## src/rtl/uart_tx_ctrl_if.sv

```systemverilog
// ---------------------------------------------------------------------------
// uart_tx_ctrl_if
// Signal bundle between the UART TX frame sequencer, its word source, the
// serializer and the TX pin.
//
//   DATA_VALID  source -> ctrl  request to send P_DATA
//   P_DATA      source -> ctrl  payload word
//   PAR_EN      source -> ctrl  parity bit present in frame
//   PAR_TYP     source -> ctrl  0 = even, 1 = odd parity
//   SER_DATA    ser    -> ctrl  current serial data bit
//   SER_DONE    ser    -> ctrl  serializer is presenting its last bit
//   SER_EN      ctrl   -> ser   serializer shift enable
//   BUSY        ctrl   -> src   frame in progress, request not accepted
//   TX_OUT      ctrl   -> pin   UART line
//   FRAME_DONE  ctrl   -> src   one-cycle pulse after the stop bit
//   TO_ERR      ctrl   -> src   sticky data-phase timeout flag
//
// master: the side surrounding the sequencer (source + serializer + pin).
// slave : the sequencer itself.
// ---------------------------------------------------------------------------
interface uart_tx_ctrl_if #(
    parameter int DATA_WIDTH = 8
);
    logic                  DATA_VALID;
    logic [DATA_WIDTH-1:0] P_DATA;
    logic                  PAR_EN;
    logic                  PAR_TYP;
    logic                  SER_DATA;
    logic                  SER_DONE;
    logic                  SER_EN;
    logic                  BUSY;
    logic                  TX_OUT;
    logic                  FRAME_DONE;
    logic                  TO_ERR;

    modport master (
        output DATA_VALID, P_DATA, PAR_EN, PAR_TYP, SER_DATA, SER_DONE,
        input  SER_EN, BUSY, TX_OUT, FRAME_DONE, TO_ERR
    );

    modport slave (
        input  DATA_VALID, P_DATA, PAR_EN, PAR_TYP, SER_DATA, SER_DONE,
        output SER_EN, BUSY, TX_OUT, FRAME_DONE, TO_ERR
    );
endinterface

```

## src/rtl/uart_tx_ctrl.sv

```systemverilog
// ---------------------------------------------------------------------------
// uart_tx_ctrl
// Frame sequencer for the UART transmit path. Orders start, data, optional
// parity and stop bits, enables the serializer during the data phase and
// muxes the proper bit onto TX_OUT. One CLK per bit.
//
// Ports:
//   CLK  bit-rate clock
//   RST  asynchronous active-low reset
//   bus  uart_tx_ctrl_if.slave (request/payload in, serializer handshake,
//        line output and status flags)
//
// Parameters:
//   DATA_WIDTH  payload bits per frame
//   TO_MARGIN   extra DATA cycles tolerated before declaring a timeout
// ---------------------------------------------------------------------------
module uart_tx_ctrl #(
    parameter int DATA_WIDTH = 8,
    parameter int TO_MARGIN  = 2
) (
    input  logic         CLK,
    input  logic         RST,
    uart_tx_ctrl_if.slave bus
);

    localparam int LIMIT_INT = DATA_WIDTH + TO_MARGIN;
    localparam int CNT_W     = $clog2(LIMIT_INT + 1);
    localparam logic [CNT_W-1:0] CNT_LIMIT = CNT_W'(LIMIT_INT);
    localparam logic [CNT_W-1:0] CNT_ONE   = CNT_W'(1);

    typedef enum logic [2:0] {
        ST_IDLE,
        ST_START,
        ST_DATA,
        ST_PARITY,
        ST_STOP
    } state_t;

    state_t           state_reg, state_next;
    logic [CNT_W-1:0] cnt_reg, cnt_next;
    logic             par_en_reg, par_en_next;
    logic             par_bit_reg, par_bit_next;
    logic             to_err_reg, to_err_next;
    logic             frame_done_reg;

    logic             tx_out;
    logic             ser_en;
    logic             busy;
    logic             accept;
    logic [CNT_W-1:0] cnt_inc;

    assign cnt_inc = cnt_reg + CNT_ONE;

    // -----------------------------------------------------------------------
    // State and status registers
    // -----------------------------------------------------------------------
    always_ff @(posedge CLK or negedge RST) begin
        if (!RST) begin
            state_reg      <= ST_IDLE;
            cnt_reg        <= '0;
            par_en_reg     <= 1'b0;
            par_bit_reg    <= 1'b0;
            to_err_reg     <= 1'b0;
            frame_done_reg <= 1'b0;
        end else begin
            state_reg      <= state_next;
            cnt_reg        <= cnt_next;
            par_en_reg     <= par_en_next;
            par_bit_reg    <= par_bit_next;
            to_err_reg     <= to_err_next;
            // Pulse follows every STOP cycle, whatever comes next.
            frame_done_reg <= (state_reg == ST_STOP);
        end
    end

    // -----------------------------------------------------------------------
    // Next-state and output decode
    // -----------------------------------------------------------------------
    always_comb begin
        state_next   = state_reg;
        cnt_next     = cnt_reg;
        par_en_next  = par_en_reg;
        par_bit_next = par_bit_reg;
        to_err_next  = to_err_reg;
        accept       = 1'b0;
        tx_out       = 1'b1;
        ser_en       = 1'b0;
        busy         = 1'b0;

        case (state_reg)
            ST_IDLE: begin
                if (bus.DATA_VALID) begin
                    accept = 1'b1;
                end
            end

            ST_START: begin
                tx_out     = 1'b0;
                busy       = 1'b1;
                cnt_next   = '0;
                state_next = ST_DATA;
            end

            ST_DATA: begin
                // Serial bit passes straight through so the serializer
                // output lands on the line in the same cycle.
                tx_out   = bus.SER_DATA;
                ser_en   = 1'b1;
                busy     = 1'b1;
                cnt_next = cnt_inc;
                if (bus.SER_DONE) begin
                    // SER_DONE takes priority over a coincident timeout.
                    state_next = par_en_reg ? ST_PARITY : ST_STOP;
                end else if (cnt_inc == CNT_LIMIT) begin
                    to_err_next = 1'b1;
                    state_next  = ST_STOP;
                end
            end

            ST_PARITY: begin
                tx_out     = par_bit_reg;
                busy       = 1'b1;
                state_next = ST_STOP;
            end

            ST_STOP: begin
                // BUSY is low here so the source can hand over the next word
                // and the frames run back-to-back without an idle bit.
                if (bus.DATA_VALID) begin
                    accept = 1'b1;
                end else begin
                    state_next = ST_IDLE;
                end
            end

            default: begin
                state_next = ST_IDLE;
            end
        endcase

        if (accept) begin
            par_en_next  = bus.PAR_EN;
            par_bit_next = (^bus.P_DATA) ^ bus.PAR_TYP;
            to_err_next  = 1'b0;
            state_next   = ST_START;
        end
    end

    assign bus.TX_OUT     = tx_out;
    assign bus.SER_EN     = ser_en;
    assign bus.BUSY       = busy;
    assign bus.FRAME_DONE = frame_done_reg;
    assign bus.TO_ERR     = to_err_reg;

endmodule

```

## src/flat_wrapper.sv

```systemverilog
// flat-port wrapper written by rule: the top's interface ports become plain ports
module uart_tx_ctrl_flat 
#(
    parameter int DATA_WIDTH = 8,
    parameter int TO_MARGIN  = 2
)
  (CLK, RST, bus_DATA_VALID, bus_P_DATA, bus_PAR_EN, bus_PAR_TYP, bus_SER_DATA, bus_SER_DONE, bus_SER_EN, bus_BUSY, bus_TX_OUT, bus_FRAME_DONE, bus_TO_ERR);
  uart_tx_ctrl_if #(.DATA_WIDTH(DATA_WIDTH)) bus_i ();
  input  logic CLK;
  input  logic RST;
  input wire logic [$bits(bus_i.DATA_VALID)-1:0] bus_DATA_VALID;
  input wire logic [$bits(bus_i.P_DATA)-1:0] bus_P_DATA;
  input wire logic [$bits(bus_i.PAR_EN)-1:0] bus_PAR_EN;
  input wire logic [$bits(bus_i.PAR_TYP)-1:0] bus_PAR_TYP;
  input wire logic [$bits(bus_i.SER_DATA)-1:0] bus_SER_DATA;
  input wire logic [$bits(bus_i.SER_DONE)-1:0] bus_SER_DONE;
  output wire logic [$bits(bus_i.SER_EN)-1:0] bus_SER_EN;
  output wire logic [$bits(bus_i.BUSY)-1:0] bus_BUSY;
  output wire logic [$bits(bus_i.TX_OUT)-1:0] bus_TX_OUT;
  output wire logic [$bits(bus_i.FRAME_DONE)-1:0] bus_FRAME_DONE;
  output wire logic [$bits(bus_i.TO_ERR)-1:0] bus_TO_ERR;
  assign bus_i.DATA_VALID = bus_DATA_VALID;
  assign bus_i.P_DATA = bus_P_DATA;
  assign bus_i.PAR_EN = bus_PAR_EN;
  assign bus_i.PAR_TYP = bus_PAR_TYP;
  assign bus_i.SER_DATA = bus_SER_DATA;
  assign bus_i.SER_DONE = bus_SER_DONE;
  assign bus_SER_EN = bus_i.SER_EN;
  assign bus_BUSY = bus_i.BUSY;
  assign bus_TX_OUT = bus_i.TX_OUT;
  assign bus_FRAME_DONE = bus_i.FRAME_DONE;
  assign bus_TO_ERR = bus_i.TO_ERR;
  uart_tx_ctrl #(.DATA_WIDTH(DATA_WIDTH), .TO_MARGIN(TO_MARGIN)) u_core (.CLK(CLK), .RST(RST), .bus(bus_i));
endmodule
```

## config.mk

```make
export PLATFORM = ihp-sg13g2
export DESIGN_NAME = uart_tx_ctrl_flat
export DESIGN_NICKNAME = d
export VERILOG_FILES = /design/src/rtl/uart_tx_ctrl_if.sv /design/src/rtl/uart_tx_ctrl.sv /design/src/flat_wrapper.sv
export SDC_FILE = /design/constraint.sdc
export NUM_CORES = 1
export LEC_CHECK = 0
export BUFFER_PORTS_ARGS = -buffer_cell sg13g2_buf_2
export CAP_MARGIN = 20
export CORE_AREA = 20 20 83 86
export CTS_BUF_LIST = sg13g2_buf_16
export CTS_CLUSTER_DIAMETER = 80
export DETAILED_ROUTE_END_ITERATION = 10
export DIE_AREA = 0 0 103 106
export SLEW_MARGIN = 40
export SYNTH_ARGS = -nofsm -noshare
export SYNTH_HDL_FRONTEND = slang
export SYNTH_SLANG_ARGS = --single-unit
```

## constraint.sdc

```tcl
create_clock -name CLK -period 1.2 [get_ports CLK]
set_input_delay 0 -clock CLK [delete_from_list [all_inputs] [get_ports CLK]]
set_output_delay 0 -clock CLK [all_outputs]
set_load 0.005 [all_outputs]
```

==> key figures <==
Yosys
  – Synthesized area per cell: ~16 sq um
  – Post-Syn Instances: 73
  – Ys flop type: dfrbpq_1
  – YS warnings: 1
  – Post-synthesis cell type count: 21
  – Synthesized area: 1138 sq um
  – #FFs+latches synth: 11
  – Synth Net Count: 88
  – Post-synthesis sequential area ratio: 47.37%

CTS
  – H-Tree Depth: 1
  – Clock root buffer: buf_16
  – Clock-pin slew on the worst setup and hold paths: roughly 0.02 ns
  – Clock sink count: 11
  – CTS tree: done
  – Post-CTS setup repair buffer count: 0
  – Bufs on Longest Clock Path: 2
  – CTS Buf Count: 3
  – PostCTS Resize Cnt: 0
  – Skew-Pair Late Insertion Delay: 0.12 ns
  – Hold-fix buffers, CTS: 0

Global route
  – Vias in the first global route: 542
  – Initial antenna violation count: 0
  – First-pass GRT wire length: ~3600 microns
  – Total gr overflow: 0
  – Largest net degree at the start of global routing: 9
  – Total GRT Usage: 3.246%

Floorplanning
  – Die width: 103 microns
  – Core area: around 3800 sq um
  – DIE HEIGHT: 106 microns
  – Die area: approximately 11000 sq um
  – Cell row count: 16
  – I/O Pins: 20
  – Initial Util: 30.14%
  – Well Taps: 0

Worst hold path
  – Hold crit path type: in2reg

Route
  – DR pass1 iterations: 4
  – Total number of vias: between 500 and 600
  – DRC Markers: 0
  – DR WL/cell: ~24 microns
  – Routed Antenna Nets: 0
  – Final wirelength: 2348 microns
  – Iteration-0 DRC Markers: 70
  – Via/cell ratio: roughly 5.6

STA
  – Period utilization: 78.73%
  – Clk_skew: 0.001122 ns
  – # setup viols final: 0
  – Total negative slack: 0 ns
  – Max Slew Vio Count: 0
  – FMAX: between 1000 and 1500 MHz
  – Slew headroom: about 90%
  – RSZ-0062 raised after global routing: no
  – Max-fanout violation count: 0
  – Worst slew pin tran: 0.1977 ns
  – Final min period: 0.9447 ns
  – Final Hold Viols: 0

Setup path
  – Worst setup endpoint: bus_TX_OUT
  – Crit end category: output pin
  – Worst reg2reg setup slack: 0.32 ns
  – Crit-path max FO: 7
  – Critical path arrival: 0.94 ns
  – Worst EP required: 1.20 ns
  – Startpoint Class: flip-flop
  – R2R depth: 5
  – Critical path origin: u_core.state_reg[1]$_DFFE_PN0P_
  – Reg-to-reg endpoint: u_core.state_reg[1]$_DFFE_PN0P_
  – Worst flop-to-flop path startpoint: u_core.cnt_reg[0]$_DFFE_PN0P_
  – WS Path Type: reg2out

Run status
  – Status: completed

Power and ir drop
  – Clock power frac: ~29%
  – Pleak: between 0.15 and 0.2 uW
  – Sw Pwr: between 400 and 500 uW
  – Total power draw: 1654 uW
  – Int Pwr: approximately 1200 uW
  – Comb pwr share: 23.7%
  – Switching fraction of total power: 25.30%
  – Power per cell area: 1141 nW/um^2
  – Peak supply drop: between 3 and 4 mV
  – Seq pwr share: a little under half

Placed design
  – Final GP Congestion: ~0.55
  – HPWL after DPL: around 1800 microns
  – Port buffer count: 19

Finish
  – Area growth, synth to finish: 27.43%
  – Final nets: roughly 110
  – Share of cells above drive strength 1: between 20% and 30%
  – N_diodes: 0
  – Fillers: about 240
  – Max reg flops: 4

Job
  – Max-Cap Viols: 0
-- worst min path at each step --
stage,to,start,slack (ns),cells after the start
floorplan,u_core.bus.TO_ERR$_DFFE_PN0P_,bus_DATA_VALID,0.07,1
global placement,u_core.bus.TO_ERR$_DFFE_PN0P_,bus_DATA_VALID,0.16,2
detailed placement,u_core.bus.TO_ERR$_DFFE_PN0P_,bus_DATA_VALID,0.16,2
CTS,u_core.bus.TO_ERR$_DFFE_PN0P_,bus_DATA_VALID,0.04,2
global route,u_core.bus.TO_ERR$_DFFE_PN0P_,bus_DATA_VALID,0.04,2
finish,u_core.bus.TO_ERR$_DFFE_PN0P_,bus_DATA_VALID,0.04,2
-- synth_stat cells, drive strengths merged, types with 2 or more instances --
cell | number | share of area (%)
o21ai | 9 | 7.2
nand2b | 3 | 2.4
xnor2 | 7 | 8.9
nand2 | 5 | 3.2
nor2 | 9 | 5.7
nand3 | 2 | 1.6
nor2b | 5 | 4.0
a21oi | 7 | 5.6
and2 | 2 | 1.6
dfrbpq | 11 | 47
buf | 3 | 2.7
a22oi | 2 | 1.9
nor3 | 2 | 1.6
-- through the flow --
| stage | instances | hold WS (ns) | utilization [%] | setup WS [ns] | cell area, sq um |
|---|---|---|---|---|---|
| CTS | 97 | 0.03517 | 38.41 | 0.2519 | 1450 |
| finish | 97 | 0.03755 | 38.41 | 0.2553 | 1450 |
| floorplan | 73 | 0.07161 | - | 0.4363 | 1138 |
| global route | 97 | 0.04134 | 38.41 | 0.1913 | 1450 |
| detailed placement | 93 | 0.1609 | 34.66 | 0.3157 | 1308 |
| global placement | 93 | 0.1558 | 34.66 | 0.3375 | 1308 |
-- kinds of logic (layout without fill, tap and decap cells) --
group	count (synthesis)	count (layout)	synth area share, %
buffers and inverters	4	28	3.190
XOR/XNOR	8	8	10.21
AND/OR/NAND/NOR	31	31	22.97
flip-flops	11	11	47.37
multiplexers	1	1	1.595
AO/OA/AOI/OAI	18	18	14.67
-- power groups by stage --
stage / registers (uW) / logic (uW) / clock network (uW)
after floorplan: 736 / 301 / 0
after global placement: 779 / 385 / 0
after detailed placement: 780 / 394 / 0
after CTS: 777 / 399 / 492
after global routing: 788 / 446 / 506
final: 777 / 393 / 484
-- layer usage --
layer	wire length, microns	track usage, %	up-vias
Metal1	-	-	302
Metal2	1242	8.460	233
Metal3	1070	5.036	11
Metal4	36	0	0
Metal5	0	0	-
-- area by class of cell --
| cell class | count | area, sq um | area share, % |
|---|---|---|---|
| Clock buffer | 3 | 136.1 | 9.387 |
| Clock inverter | 1 | 5.443 | 0.3755 |
| Inverter | 1 | 5.443 | 0.3755 |
| Multi-Input combinational cell | 58 | 562.5 | 38.80 |
| Sequential cell | 11 | 538.9 | 37.17 |
| Timing Repair Buffer | 23 | 201.4 | 13.89 |
-- cell usage in the layout (no fill, tap or decap), drive strengths merged, types with 2 or more instances in the layout --
cell     n
a21oi    7
a22oi    2
and2     2
buf     26
dfrbpq  11
inv      2
nand2    5
nand2b   3
nand3    2
nor2     9
nor2b    5
nor3     2
o21ai    9
xnor2    7
-- critical path, stage by stage, from the launching register on --
cell	delay [ns]
dfrbpq_1	0.23
buf_1	0.14
inv_1	0.12
nor2_1	0.08
o21ai_1	0.06
or2_1	0.11
buf_2	0.08
Note: power is estimated with default switching activity, not from simulation.
